This run uses the IHP SG13G2 PDK with a modified .lib file. The gates' delay, capacitance and power values were changed, so the results differ from those of the original IHP SG13G2. The other PDK files (.lef, .gds, wire RC) are unchanged.

--- src/rtl/xer_cr_wb_pkg.sv ---
// Shared definitions for the XER/CR writeback block: widths, bit indices, reset values.
// Architectural bit k (bit 0 = MSB) lives at vector index WIDTH-1-k.
package xer_cr_wb_pkg;

  localparam int unsigned ARCH_WIDTH = 32;
  localparam int unsigned D_WIDTH    = 8;
  localparam int unsigned CRF_NUM    = 8;
  localparam int unsigned CRF_W      = 4;
  localparam int unsigned CRF_SEL_W  = 3;

  localparam int unsigned XER_SO_IDX = ARCH_WIDTH - 1;
  localparam int unsigned XER_OV_IDX = ARCH_WIDTH - 2;
  localparam int unsigned XER_CA_IDX = ARCH_WIDTH - 3;

  // alu_d ordering: D[0]=CA, D[1]=OV, D[2:4]=CR0 LT/GT/EQ, D[5:7]=CRX LT/GT/EQ
  localparam int unsigned D_CA_IDX = D_WIDTH - 1;
  localparam int unsigned D_OV_IDX = D_WIDTH - 2;
  localparam int unsigned D_CR0_HI = D_WIDTH - 3;
  localparam int unsigned D_CRX_HI = D_WIDTH - 6;

  // SO/OV/CA plus the 7-bit byte count; bits 3:24 read as zero
  localparam logic [ARCH_WIDTH-1:0] XER_WMASK = 32'hE000_007F;
  localparam logic [ARCH_WIDTH-1:0] XER_RST   = '0;
  localparam logic [ARCH_WIDTH-1:0] CR_RST    = '0;

  typedef enum logic [1:0] {
    REQ_NONE  = 2'd0,
    REQ_UPD   = 2'd1,
    REQ_MTXER = 2'd2,
    REQ_MTCRF = 2'd3
  } req_kind_e;

  function automatic int unsigned crf_hi(input int unsigned f);
    return ARCH_WIDTH - 1 - CRF_W * f;
  endfunction

endpackage

--- src/rtl/xer_cr_wb_next.sv ---
// Combinational next XER/CR for ALU flag updates, mtspr XER and mtcrf.
// Requests are resolved upd > mtxer > mtcrf; the current view is the forwarded one.
module xer_cr_wb_next
  import xer_cr_wb_pkg::*;
(
  input  logic [ARCH_WIDTH-1:0] i_xer,
  input  logic [ARCH_WIDTH-1:0] i_cr,
  input  logic [D_WIDTH-1:0]    i_alu_d,
  input  logic                  i_upd_valid,
  input  logic                  i_upd_ca,
  input  logic                  i_upd_ov,
  input  logic                  i_upd_cr0,
  input  logic                  i_upd_crx,
  input  logic [CRF_SEL_W-1:0]  i_crx_sel,
  input  logic                  i_mtxer_valid,
  input  logic [ARCH_WIDTH-1:0] i_mtxer_data,
  input  logic                  i_mtcrf_valid,
  input  logic [CRF_NUM-1:0]    i_mtcrf_fxm,
  input  logic [ARCH_WIDTH-1:0] i_mtcrf_data,
  output logic                  o_req_c,
  output logic [ARCH_WIDTH-1:0] o_xer_c,
  output logic [ARCH_WIDTH-1:0] o_cr_c
);

  req_kind_e w_kind;
  logic      w_so;

  always_comb begin
    w_kind = REQ_NONE;
    if (i_upd_valid)        w_kind = REQ_UPD;
    else if (i_mtxer_valid) w_kind = REQ_MTXER;
    else if (i_mtcrf_valid) w_kind = REQ_MTCRF;
  end

  assign o_req_c = (w_kind != REQ_NONE);

  // CRX is written after CR0 so it wins when both target field 0
  always_comb begin
    o_xer_c = i_xer;
    o_cr_c  = i_cr;
    w_so    = i_xer[XER_SO_IDX];
    case (w_kind)
      REQ_UPD: begin
        if (i_upd_ov) begin
          w_so                = i_xer[XER_SO_IDX] | i_alu_d[D_OV_IDX];
          o_xer_c[XER_OV_IDX] = i_alu_d[D_OV_IDX];
          o_xer_c[XER_SO_IDX] = w_so;
        end
        if (i_upd_ca) o_xer_c[XER_CA_IDX] = i_alu_d[D_CA_IDX];
        if (i_upd_cr0) o_cr_c[crf_hi(0) -: CRF_W] = {i_alu_d[D_CR0_HI -: 3], w_so};
        for (int unsigned f = 0; f < CRF_NUM; f++) begin
          if (i_upd_crx && (i_crx_sel == CRF_SEL_W'(f)))
            o_cr_c[crf_hi(f) -: CRF_W] = {i_alu_d[D_CRX_HI -: 3], w_so};
        end
      end
      REQ_MTXER: o_xer_c = i_mtxer_data & XER_WMASK;
      REQ_MTCRF: begin
        for (int unsigned f = 0; f < CRF_NUM; f++) begin
          if (i_mtcrf_fxm[CRF_NUM-1-f])
            o_cr_c[crf_hi(f) -: CRF_W] = i_mtcrf_data[crf_hi(f) -: CRF_W];
        end
      end
      default: ;
    endcase
  end

endmodule

--- src/rtl/xer_cr_wb.sv ---
// XER/CR architectural owner: one-deep pending stage with flush, forwarding to the ALU
// and to mfcr/mfspr. Pending commits on the next unflushed edge.
module xer_cr_wb
  import xer_cr_wb_pkg::*;
(
  input  logic                  clk,
  input  logic                  rst_n,
  input  logic [D_WIDTH-1:0]    alu_d,
  input  logic                  upd_valid,
  input  logic                  upd_ca,
  input  logic                  upd_ov,
  input  logic                  upd_cr0,
  input  logic                  upd_crx,
  input  logic [CRF_SEL_W-1:0]  crx_sel,
  input  logic                  mtxer_valid,
  input  logic [ARCH_WIDTH-1:0] mtxer_data,
  input  logic                  mtcrf_valid,
  input  logic [CRF_NUM-1:0]    mtcrf_fxm,
  input  logic [ARCH_WIDTH-1:0] mtcrf_data,
  input  logic                  flush,
  output logic [ARCH_WIDTH-1:0] xer_rd,
  output logic [ARCH_WIDTH-1:0] cr_rd,
  output logic [ARCH_WIDTH-1:0] xer_arch,
  output logic [ARCH_WIDTH-1:0] cr_arch,
  output logic                  pend_valid
);

  logic [ARCH_WIDTH-1:0] r_xer_arch, r_cr_arch, r_xer_pend, r_cr_pend;
  logic                  r_pend_valid;
  logic                  w_req;
  logic [ARCH_WIDTH-1:0] w_xer_nxt, w_cr_nxt;

  xer_cr_wb_next u_next (
    .i_xer         (xer_rd),
    .i_cr          (cr_rd),
    .i_alu_d       (alu_d),
    .i_upd_valid   (upd_valid),
    .i_upd_ca      (upd_ca),
    .i_upd_ov      (upd_ov),
    .i_upd_cr0     (upd_cr0),
    .i_upd_crx     (upd_crx),
    .i_crx_sel     (crx_sel),
    .i_mtxer_valid (mtxer_valid),
    .i_mtxer_data  (mtxer_data),
    .i_mtcrf_valid (mtcrf_valid),
    .i_mtcrf_fxm   (mtcrf_fxm),
    .i_mtcrf_data  (mtcrf_data),
    .o_req_c       (w_req),
    .o_xer_c       (w_xer_nxt),
    .o_cr_c        (w_cr_nxt)
  );

  // Flush kills both the pending entry and any same-cycle request
  always_ff @(posedge clk or negedge rst_n) begin
    if (!rst_n) begin
      r_xer_arch   <= XER_RST;
      r_cr_arch    <= CR_RST;
      r_xer_pend   <= XER_RST;
      r_cr_pend    <= CR_RST;
      r_pend_valid <= 1'b0;
    end else if (flush) begin
      r_pend_valid <= 1'b0;
    end else begin
      if (r_pend_valid) begin
        r_xer_arch <= r_xer_pend;
        r_cr_arch  <= r_cr_pend;
      end
      if (w_req) begin
        r_xer_pend <= w_xer_nxt;
        r_cr_pend  <= w_cr_nxt;
      end
      r_pend_valid <= w_req;
    end
  end

  assign xer_rd     = r_pend_valid ? r_xer_pend : r_xer_arch;
  assign cr_rd      = r_pend_valid ? r_cr_pend  : r_cr_arch;
  assign xer_arch   = r_xer_arch;
  assign cr_arch    = r_cr_arch;
  assign pend_valid = r_pend_valid;

endmodule
--- config.mk ---
export PLATFORM = ihp-sg13g2
export DESIGN_NAME = xer_cr_wb
export DESIGN_NICKNAME = d
export VERILOG_FILES = /design/src/rtl/xer_cr_wb_pkg.sv /design/src/rtl/xer_cr_wb_next.sv /design/src/rtl/xer_cr_wb.sv
export SDC_FILE = /design/constraint.sdc
export NUM_CORES = 1
export LEC_CHECK = 0
export BUFFER_PORTS_ARGS = -buffer_cell sg13g2_buf_4
export CORE_MARGIN = 20
export CORE_UTILIZATION = 35
export DETAILED_ROUTE_END_ITERATION = 16
export LIB_FILES = /design/modified/sg13g2_stdcell_typ_1p20V_25C.lib
export PLACE_DENSITY = 0.68
export SETUP_SLACK_MARGIN = 0.5
export SYNTH_ARGS = -nofsm -noshare
export SYNTH_HDL_FRONTEND = slang
export SYNTH_SLANG_ARGS = --single-unit
export TNS_END_PERCENT = 50
--- constraint.sdc ---
create_clock -name clk -period 1.1 [get_ports clk]
set_input_delay 0.22 -clock clk [delete_from_list [all_inputs] [get_ports clk]]
set_output_delay 0.22 -clock clk [all_outputs]
set_load 0.005 [all_outputs]
--- ihp-sg13g2_excerpts/config.mk ---
# From ihp-sg13g2/config.mk (excerpt)
# A value set with ?= is a default, which the design's own settings replace.
export DONT_USE_CELLS += \
sg13g2_lgcp_1 \
sg13g2_sighold \
sg13g2_slgcp_1 \
sg13g2_dfrbp_2
export IO_PLACER_V ?= Metal2
export IO_PLACER_H ?= Metal3
export CORE_MARGIN ?= 17.5
export PLACE_DENSITY ?= 0.65
export MIN_ROUTING_LAYER    ?= Metal2
export MAX_ROUTING_LAYER    ?= Metal5
--- ihp-sg13g2_excerpts/tech.lef ---
# From ihp-sg13g2/lef/sg13g2_tech.lef (excerpt)
LAYER Metal2
  TYPE ROUTING ;
  DIRECTION VERTICAL ;
  PITCH 0.48 ;
  WIDTH 0.20 ;
END Metal2
LAYER Metal3
  TYPE ROUTING ;
  DIRECTION HORIZONTAL ;
  PITCH 0.42 ;
  WIDTH 0.20 ;
END Metal3
LAYER Metal4
  TYPE ROUTING ;
  DIRECTION VERTICAL ;
  PITCH 0.48 ;
  WIDTH 0.20 ;
END Metal4
LAYER Metal5
  TYPE ROUTING ;
  DIRECTION HORIZONTAL ;
  PITCH 0.42 ;
  WIDTH 0.20 ;
END Metal5
# From ihp-sg13g2/lef/sg13g2_stdcell.lef (excerpt)
SITE CoreSite
  CLASS CORE ;
  SIZE 0.48 BY 3.78 ;
END CoreSite
--- ihp-sg13g2_excerpts/setRC.tcl ---
# From ihp-sg13g2/setRC.tcl (excerpt)
# Resistance in kohm and capacitance in pF, per um of wire. Final timing uses extracted values instead.
set_layer_rc -layer Metal2 -resistance 2.53519E-03 -capacitance 1.69121E-04
set_layer_rc -layer Metal3 -resistance 1.54329E-03 -capacitance 1.82832E-04
set_layer_rc -layer Metal4 -resistance 6.31424E-04 -capacitance 1.66454E-04
set_layer_rc -layer Metal5 -resistance 6.84051E-04 -capacitance 8.57431E-05
set_wire_rc -signal -resistance 2.07259E-03 -capacitance 1.73072E-04
set_wire_rc -clock -resistance 2.48603E-03 -capacitance 1.44812E-04
--- ihp-sg13g2_excerpts/modified/cells.lib ---
/* modified .lib: these are not the original PDK's values */
/* Excerpt of the modified library that the flow read. It holds, for a selection of cell families,
   the type with the most instances after synthesis. Some cells of the worst setup path after layout
   are included. Some of that path's arcs have their delay table, with only the index points near
   the path's slews and loads. Of an arc's conditions, only those that set its delay on the path are
   kept. The other tables are samples, cut to their first index points. Everything else is left out.
   */
/* /design/modified/sg13g2_stdcell_typ_1p20V_25C.lib (modified) */
library (sg13g2_stdcell_typ_1p20V_25C) {
  delay_model : table_lookup;
  capacitive_load_unit (1,pf);
  leakage_power_unit : "1pW";
  time_unit : "1ns";
  voltage_unit : "1V";
  nom_voltage : 1.2;
  power_lut_template (POWER_7x7ds1) {
    variable_1 : input_transition_time;
    variable_2 : total_output_net_capacitance;
  }
  lu_table_template (TIMING_DELAY_7x7ds1) {
    variable_1 : input_net_transition;
    variable_2 : total_output_net_capacitance;
  }
  power_lut_template (passive_POWER_7x1ds1) {
    variable_1 : input_transition_time;
  }
  cell (sg13g2_a22oi_1) {
    area : 10.8486;
    cell_leakage_power : 149.974;
    pin (Y) {
      direction : "output";
      function : "!((A1*A2)+(B1*B2))";
      timing () {
        related_pin : "A1";
        timing_sense : negative_unate;
        timing_type : combinational;
        cell_rise (TIMING_DELAY_7x7ds1) {
          index_1 ("0.0186, 0.0966");
          index_2 ("0.001, 0.0234");
          values ( \
            "0.0551568, 0.189261", \
            "0.0836686, 0.223233" \
          );
        }
      }
      internal_power () {
        related_pin : "B2";
        rise_power (POWER_7x7ds1) {
          index_1 ("0.0186, 0.0966");
          index_2 ("0.001, 0.0234, 0.039");
          values ( \
            "0.00326769, 0.00357625, 0.00356135", \
            "0.00293329, 0.00329071, 0.003367" \
          );
        }
      }
    }
    pin (A1) {
      direction : "input";
      capacitance : 0.00347604;
    }
    pin (A2) {
      direction : "input";
      capacitance : 0.00346717;
    }
    pin (B1) {
      direction : "input";
      capacitance : 0.00340241;
    }
    pin (B2) {
      direction : "input";
      capacitance : 0.00337724;
    }
  }
  cell (sg13g2_and2_1) {
    area : 9.072;
    cell_leakage_power : 88.0704;
    pin (X) {
      direction : "output";
      function : "(A*B)";
      timing () {
        related_pin : "A";
        timing_sense : positive_unate;
        timing_type : combinational;
        cell_rise (TIMING_DELAY_7x7ds1) {
          index_1 ("0.0186, 0.0966, 0.174");
          index_2 ("0.001, 0.0234, 0.039");
          values ( \
            "0.0702754, 0.143187, 0.189512", \
            "0.104396, 0.17834, 0.224584", \
            "0.126788, 0.201607, 0.248091" \
          );
        }
      }
    }
    pin (A) {
      direction : "input";
      capacitance : 0.00363586;
    }
    pin (B) {
      direction : "input";
      capacitance : 0.00362665;
    }
  }
  cell (sg13g2_buf_1) {
    area : 7.2576;
    cell_leakage_power : 88.2536;
    pin (X) {
      direction : "output";
      function : "A";
      timing () {
        related_pin : "A";
        timing_sense : positive_unate;
        timing_type : combinational;
        cell_rise (TIMING_DELAY_7x7ds1) {
          index_1 ("0.0186, 0.0966, 0.174");
          index_2 ("0.001, 0.0234, 0.039");
          values ( \
            "0.0417488, 0.0968646, 0.133468", \
            "0.0696984, 0.125352, 0.162015", \
            "0.0871819, 0.143454, 0.180048" \
          );
        }
      }
    }
    pin (A) {
      direction : "input";
      capacitance : 0.00276134;
    }
  }
  cell (sg13g2_buf_4) {
    area : 14.5152;
    pin (X) {
      direction : "output";
      function : "A";
      timing () {
        related_pin : "A";
        timing_sense : positive_unate;
        timing_type : combinational;
        cell_fall (TIMING_DELAY_7x7ds1) {
          index_1 ("0.0186, 0.0966");
          index_2 ("0.001, 0.0936, 0.156");
          values ( \
            "0.0524535, 0.106383, 0.13613", \
            "0.0838699, 0.138646, 0.168525" \
          );
        }
      }
    }
    pin (A) {
      direction : "input";
      capacitance : 0.00451662;
    }
  }
  cell (sg13g2_buf_8) {
    area : 23.5872;
    pin (X) {
      direction : "output";
      function : "A";
      timing () {
        related_pin : "A";
        timing_sense : positive_unate;
        timing_type : combinational;
        cell_rise (TIMING_DELAY_7x7ds1) {
          index_1 ("0.0186, 0.0966, 0.174");
          index_2 ("0.001, 0.1872, 0.312");
          values ( \
            "0.0469311, 0.108117, 0.144966", \
            "0.0786899, 0.140864, 0.177587", \
            "0.0993518, 0.163175, 0.199819" \
          );
        }
      }
    }
    pin (A) {
      direction : "input";
      capacitance : 0.0104503;
    }
  }
  cell (sg13g2_dfrbpq_1) {
    area : 48.9888;
    cell_leakage_power : 474.78;
    pin (Q) {
      direction : "output";
      function : "IQ";
    }
    pin (CLK) {
      direction : "input";
      capacitance : 0.00396064;
      internal_power () {
        rise_power (passive_POWER_7x1ds1) {
          index_1 ("0.0186, 0.0966");
          values ( \
            "0.00894791, 0.00863501" \
          );
        }
      }
    }
    pin (D) {
      direction : "input";
      capacitance : 0.00203006;
    }
    pin (RESET_B) {
      direction : "input";
      capacitance : 0.00727392;
    }
    ff (IQ,IQN) {
      clear : "RESET_B'";
      clocked_on : "CLK";
      next_state : "D";
    }
  }
  cell (sg13g2_dfrbpq_2) {
    area : 50.8032;
    pin (Q) {
      direction : "output";
      function : "IQ";
      timing () {
        related_pin : "CLK";
        timing_sense : non_unate;
        timing_type : rising_edge;
        cell_rise (TIMING_DELAY_7x7ds1) {
          index_1 ("0.0186, 0.0966, 0.174");
          index_2 ("0.0468, 0.078, 0.1296");
          values ( \
            "0.145939, 0.17251, 0.216191", \
            "0.168839, 0.19539, 0.239128", \
            "0.184498, 0.211024, 0.254682" \
          );
        }
      }
    }
    pin (CLK) {
      direction : "input";
      capacitance : 0.00397406;
    }
    pin (D) {
      direction : "input";
      capacitance : 0.00203529;
    }
    pin (RESET_B) {
      direction : "input";
      capacitance : 0.00733693;
    }
    ff (IQ,IQN) {
      clear : "RESET_B'";
      clocked_on : "CLK";
      next_state : "D";
    }
  }
  cell (sg13g2_inv_1) {
    area : 5.4432;
    cell_leakage_power : 68.0435;
    pin (Y) {
      direction : "output";
      function : "!(A)";
      timing () {
        related_pin : "A";
        timing_sense : negative_unate;
        timing_type : combinational;
        cell_rise (TIMING_DELAY_7x7ds1) {
          index_1 ("0.0186, 0.0966");
          index_2 ("0.001, 0.0234");
          values ( \
            "0.0156292, 0.0645216", \
            "0.0302734, 0.096808" \
          );
        }
      }
    }
    pin (A) {
      direction : "input";
      capacitance : 0.00364166;
    }
  }
  cell (sg13g2_mux2_1) {
    area : 18.144;
    cell_leakage_power : 302.997;
    pin (X) {
      direction : "output";
      function : "(!S*A0)+(S*A1)";
      timing () {
        related_pin : "S";
        timing_sense : negative_unate;
        timing_type : combinational;
        when : "(A0 * !A1)";
        cell_fall (TIMING_DELAY_7x7ds1) {
          index_1 ("0.0186, 0.0966, 0.174");
          index_2 ("0.001, 0.0234");
          values ( \
            "0.0873224, 0.128951", \
            "0.108355, 0.149938", \
            "0.121758, 0.163266" \
          );
        }
      }
      internal_power () {
        related_pin : "S";
        rise_power (POWER_7x7ds1) {
          index_1 ("0.0186, 0.0966");
          index_2 ("0.001, 0.0234");
          values ( \
            "0.0112552, 0.0117271", \
            "0.0111419, 0.0115899" \
          );
        }
      }
    }
    pin (A0) {
      direction : "input";
      capacitance : 0.00297519;
    }
    pin (A1) {
      direction : "input";
      capacitance : 0.00308653;
    }
    pin (S) {
      direction : "input";
      capacitance : 0.00540383;
    }
  }
  cell (sg13g2_nand2_1) {
    area : 7.2576;
    cell_leakage_power : 62.5591;
    pin (Y) {
      direction : "output";
      function : "!(A*B)";
      timing () {
        related_pin : "A";
        timing_sense : negative_unate;
        timing_type : combinational;
        cell_rise (TIMING_DELAY_7x7ds1) {
          index_1 ("0.0186, 0.0966");
          index_2 ("0.001, 0.0234, 0.039");
          values ( \
            "0.0193103, 0.0738313, 0.110582", \
            "0.0371498, 0.110086, 0.148147" \
          );
        }
      }
    }
    pin (A) {
      direction : "input";
      capacitance : 0.00430004;
    }
    pin (B) {
      direction : "input";
      capacitance : 0.0044374;
    }
  }
  cell (sg13g2_nor3_2) {
    area : 16.3296;
    cell_leakage_power : 219.138;
    pin (Y) {
      direction : "output";
      function : "!(A+B+C)";
      timing () {
        related_pin : "A";
        timing_sense : negative_unate;
        timing_type : combinational;
        cell_rise (TIMING_DELAY_7x7ds1) {
          index_1 ("0.0186, 0.0966");
          index_2 ("0.001, 0.0468");
          values ( \
            "0.0656312, 0.258042", \
            "0.089197, 0.283759" \
          );
        }
      }
    }
    pin (A) {
      direction : "input";
      capacitance : 0.00817876;
    }
    pin (B) {
      direction : "input";
      capacitance : 0.00816756;
    }
    pin (C) {
      direction : "input";
      capacitance : 0.00791203;
    }
  }
  cell (sg13g2_o21ai_1) {
    area : 9.072;
    cell_leakage_power : 130.439;
    pin (Y) {
      direction : "output";
      function : "!((A1+A2)*B1)";
      timing () {
        related_pin : "A1";
        timing_sense : negative_unate;
        timing_type : combinational;
        cell_rise (TIMING_DELAY_7x7ds1) {
          index_1 ("0.0186, 0.0966, 0.174");
          index_2 ("0.001, 0.0234, 0.039");
          values ( \
            "0.0561469, 0.187847, 0.278027", \
            "0.0800926, 0.215067, 0.305484", \
            "0.0956626, 0.238363, 0.329111" \
          );
        }
      }
    }
    pin (A1) {
      direction : "input";
      capacitance : 0.00424815;
    }
    pin (A2) {
      direction : "input";
      capacitance : 0.00420916;
    }
    pin (B1) {
      direction : "input";
      capacitance : 0.00404413;
    }
  }
  cell (sg13g2_or2_1) {
    area : 9.072;
    cell_leakage_power : 144.768;
    pin (X) {
      direction : "output";
      function : "(A+B)";
      timing () {
        related_pin : "A";
        timing_sense : positive_unate;
        timing_type : combinational;
        cell_rise (TIMING_DELAY_7x7ds1) {
          index_1 ("0.0186, 0.0966");
          index_2 ("0.001, 0.0234");
          values ( \
            "0.0394567, 0.0856387", \
            "0.0654713, 0.11202" \
          );
        }
      }
    }
    pin (A) {
      direction : "input";
      capacitance : 0.00291312;
    }
    pin (B) {
      direction : "input";
      capacitance : 0.0027106;
    }
  }
}
(results with the modified .lib)
* Cells and area after synthesis, for the excerpt's cell types
** Instances and area
- mux2_1 :: number 132, area 2395.0 um^2
- dfrbpq_1 :: number 129, area 6319.6 um^2
- inv_1 :: number 65, area 353.8 um^2
- a22oi_1 :: number 55, area 596.7 um^2
- nand2_1 :: number 44, area 319.3 um^2
- o21ai_1 :: number 26, area 235.9 um^2
- buf_1 :: number 22, area 159.7 um^2
- nor3_2 :: number 9, area 147.0 um^2
- buf_8 :: number 7, area 165.1 um^2
- and2_1 :: number 3, area 27.2 um^2
- or2_1 :: number 3, area 27.2 um^2
- buf_4 :: number 2, area 29.0 um^2
- types not in the excerpt (14) :: number 85, area 987.0 um^2
- all cells :: number 582, area 11762.5 um^2

* Cell delays on the worst setup path of the routed design
Loads are pin plus wire capacitance. Wire resistance can move a delay away from a plain table lookup.
** Launch
- Path kind :: reg-to-output
- Clock arrival at the launching flip-flop :: 0.3198 ns
** Arc by arc
- dfrbpq_2 :: timing arc CLK->Q, edge in and out rise->rise, input wire delay 0.0000 ns, input transition 0.0211 ns, output load 0.0712 pF, arc delay 0.1668 ns
- buf_1 :: timing arc A->X, edge in and out rise->rise, input wire delay 0.0005 ns, input transition 0.0919 ns, output load 0.0116 pF, arc delay 0.0943 ns
- buf_8 :: timing arc A->X, edge in and out rise->rise, input wire delay 0.0001 ns, input transition 0.0480 ns, output load 0.0151 pF, arc delay 0.0635 ns
- mux2_1 :: timing arc S->X, edge in and out rise->fall, input wire delay 0.0002 ns, input transition 0.0187 ns, output load 0.0229 pF, arc delay 0.1278 ns
- buf_4 :: timing arc A->X, edge in and out fall->fall, input wire delay 0.0004 ns, input transition 0.0578 ns, output load 0.0103 pF, arc delay 0.0737 ns
** End of the path
- Data arrival time :: 0.8471 ns
- Required time :: 0.8800 ns
- Setup slack :: 0.0329 ns

(results with the modified .lib)
==> flow_summary.json <==
{
  "grt-ovfl-total": 0,
  "initial_utilization": 0.362,
  "stdcell_count": 967,
  "relSlewSlack": 0.894,
  "hold_path_class": "input port to flip-flop",
  "drive_gt1_frac": 0.480,
  "crit_type": "flip-flop to output port",
  "r2r_cells": 7,
  "tightest_slew_ns": 0.265,
  "worstPathRequired_ns": 0.88,
  "antenna_left": 0,
  "syn_inst": 582,
  "power.switching_uw": 4850,
  "insertion_delay_ns": 0.33,
  "synthFlopType": "dfrbpq_1",
  "syn_area_sq_um": 11800,
  "cp_max_fo": 5,
  "ys_ff_latch": 129,
  "critical_path.endpoint_type": "output port",
  "place.gp.congestion": 0.568,
  "coreArea_sq_um": 32500,
  "power_density_nw_per_um2": 966,
  "setup_tns_ns": 0,
  "nets": 1061,
  "wl_per_cell_um": 32.4,
  "syn_nets": 675,
  "drc": 0,
  "grt.total_usage": 0.0810,
  "fp.dieW_um": 223,
  "grt_setup_unrepaired": "true",
  "firstDrtPassIters": 4,
  "root_buffer": "buf_8",
  "grt_max_degree": 17,
  "timing.fmax_mhz": 937,
  "drt_iter0_markers": 298,
  "p_leak_uw": 0.900,
  "ios": 222,
  "numPortBuffers": 199,
  "vias": 5739,
  "cts_tree": "done",
  "setup_viol": 0,
  "mostFrequentLayoutCells": "buf_8 (147), buf_4 (123), mux2_1 (100), buf_1 (95)",
  "whs_path_depth": 2,
  "finalPower_uw": 18100,
  "grt_pass1_wl_mm": 45.9,
  "cap_viol_max_count": 0,
  "p_comb_frac": 0.295,
  "critPathLaunchType": "flip-flop",
  "die_h_um": 223,
  "fin_worst_skew_ns": 0.0138,
  "drv_fanout": 1,
  "ir_drop_uv": 11900,
  "fin_crit_sh": 0.970,
  "violations": "fanout limit",
  "crit_slowest_cell": "dfrbpq_2",
  "p_sw_frac": 0.268,
  "cts_max_level": 5,
  "antenna_cells": 0,
  "dp_cells": 843,
  "antenna_found_initial": 0,
  "synth_sequential_area_ratio": 0.537,
  "fin_crit_ns": 1.07,
  "internal-power_uw": 13200,
  "synth_warnings": 1,
  "cts_sinks": 129,
  "taps": 0,
  "seqPwrFrac": 0.400,
  "clk_pin_slew_ns": 0.02,
  "power_frac_clock": 0.305,
  "clk_path_buf_depth": 3,
  "row_count": 47,
  "max_stage_delay_ns": 0.17,
  "status": "complete, but fails checks",
  "worstPathArrival_ns": 0.85,
  "grt_pass1_vias": 6128,
  "synth_cell_types": 26,
  "avgSynthCellArea_sq_um": 20.2,
  "drt-total-wl_mm": 31.3,
  "fillCellCount": 1629,
  "hpwl_mm": 23.5,
  "timing.final.hold_violations": 0,
  "area_growth_pct": 59.3,
  "post_drt_via_cell_ratio": 5.93,
  "numCtsBuffers": 49,
  "die-area_sq_um": 49900,
  "slew_viol_final": 0,
  "path_cells": "buf_1, buf_8, mux2_1, buf_4",
  "final_common_cell": "buf_8"
}
logic make-up (layout without fill, tap and decap cells):
kind of cell           Yosys count  in the layout  share of synthesized area
multiplexers                   133            133                      0.205
buffers and inverters          105            490                     0.0669
flip-flops                     129            129                      0.537
AO/OA/AOI/OAI                  129            129                      0.125
AND/OR/NAND/NOR                 86             86                     0.0656
layer usage:
layer / up-vias / routed length (um) / track usage
Metal1: 2964 / - / -
Metal2: 2645 / 17300 / 0.205
Metal3: 126 / 13200 / 0.127
Metal4: 4 / 882 / 0.00113
Metal5: - / 7 / 0
registers in the layout (all words and copies together) (netlist names):
signal	flops
pend_valid	1
cr_arch	32
r_cr_pend	32
r_xer_pend	32
xer_arch	32
cell type report:
| type | count | area [sq um] | share of cell area |
|---|---|---|---|
| clock buffer | 50 | 1520 | 0.0810 |
| inverter | 66 | 361 | 0.0193 |
| multi-input combinational | 348 | 4770 | 0.255 |
| sequential | 129 | 6440 | 0.344 |
| timing repair buffer | 374 | 5650 | 0.301 |
power by group through the flow:
stage | Sequential, uW | Combinational [uW] | Clock [uW]
2_1_floorplan | 6820 | 2000 | 0
3_3_place_gp | 6970 | 3950 | 0
3_5_place_dp | 6990 | 4000 | 0
4_1_cts | 7000 | 4340 | 5570
5_1_grt | 7360 | 5720 | 5810
6_report | 7240 | 5340 | 5520
path summary, 6_finish.rpt:
path	start	end	slack, ns
setup / recovery	pend_valid$_DFF_PN0_	xer_rd[29]	0.03
hold / removal	flush	cr_arch[0]$_DFFE_PN0N_	0.07
setup reg to reg	pend_valid$_DFF_PN0_	r_cr_pend[28]$_DFFE_PN0P_	0.17
hold reg to reg	r_xer_pend[1]$_DFFE_PN0P_	r_xer_pend[1]$_DFFE_PN0P_	0.19
max in group asynchronous	rst_n	xer_arch[20]$_DFFE_PN0N_	0.69
min in group asynchronous	rst_n	cr_arch[17]$_DFFE_PN0N_	0.08
metrics by stage:
step	instance area (sq um)	hold WS (ns)	setup WS (ns)	utilization
2_1_floorplan	12100	0.180	0.155	-
3_3_place_gp	15200	0.185	0.0828	0.469
3_5_place_dp	15200	0.191	0.0667	0.469
4_1_cts	17400	0.0511	0.0124	0.537
5_1_grt	18700	0.0271	-0.0162	0.577
6_report	18700	0.0656	0.0329	0.577
cell usage after synthesis (2+ instances only):
master / count / area [sq um]
buf_2: 8 / 72.6
nand2b_2: 2 / 29.0
dfrbpq_1: 129 / 6320
buf_1: 22 / 160
nor3_2: 9 / 147
and2_1: 3 / 27.2
a221oi_1: 29 / 421
nand2_1: 44 / 319
a22oi_1: 55 / 597
buf_4: 2 / 29.0
nand3_1: 2 / 18.1
inv_1: 65 / 354
or2_1: 3 / 27.2
buf_8: 7 / 165
a21oi_2: 8 / 116
nor2_1: 7 / 50.8
nand2b_1: 12 / 109
mux2_1: 132 / 2400
o21ai_1: 26 / 236
a21oi_1: 11 / 99.8
what timing repair did:
| action | CTS | global route |
|---|---|---|
| hold buffers | 0 | 0 |
| pin swaps | 16 | 27 |
| setup buffers | 36 | 38 |
| setup endpoints to repair | 250 | 213 |
| gates resized for setup | 97 | 171 |
critical path: cells and delay by family (launching register included):
kind | cells | cell delay [ns]
muxes | 1 | 0.13
buffers and inverters | 3 | 0.22
DFF | 1 | 0.17
Power figures use the tool's default switching activity.
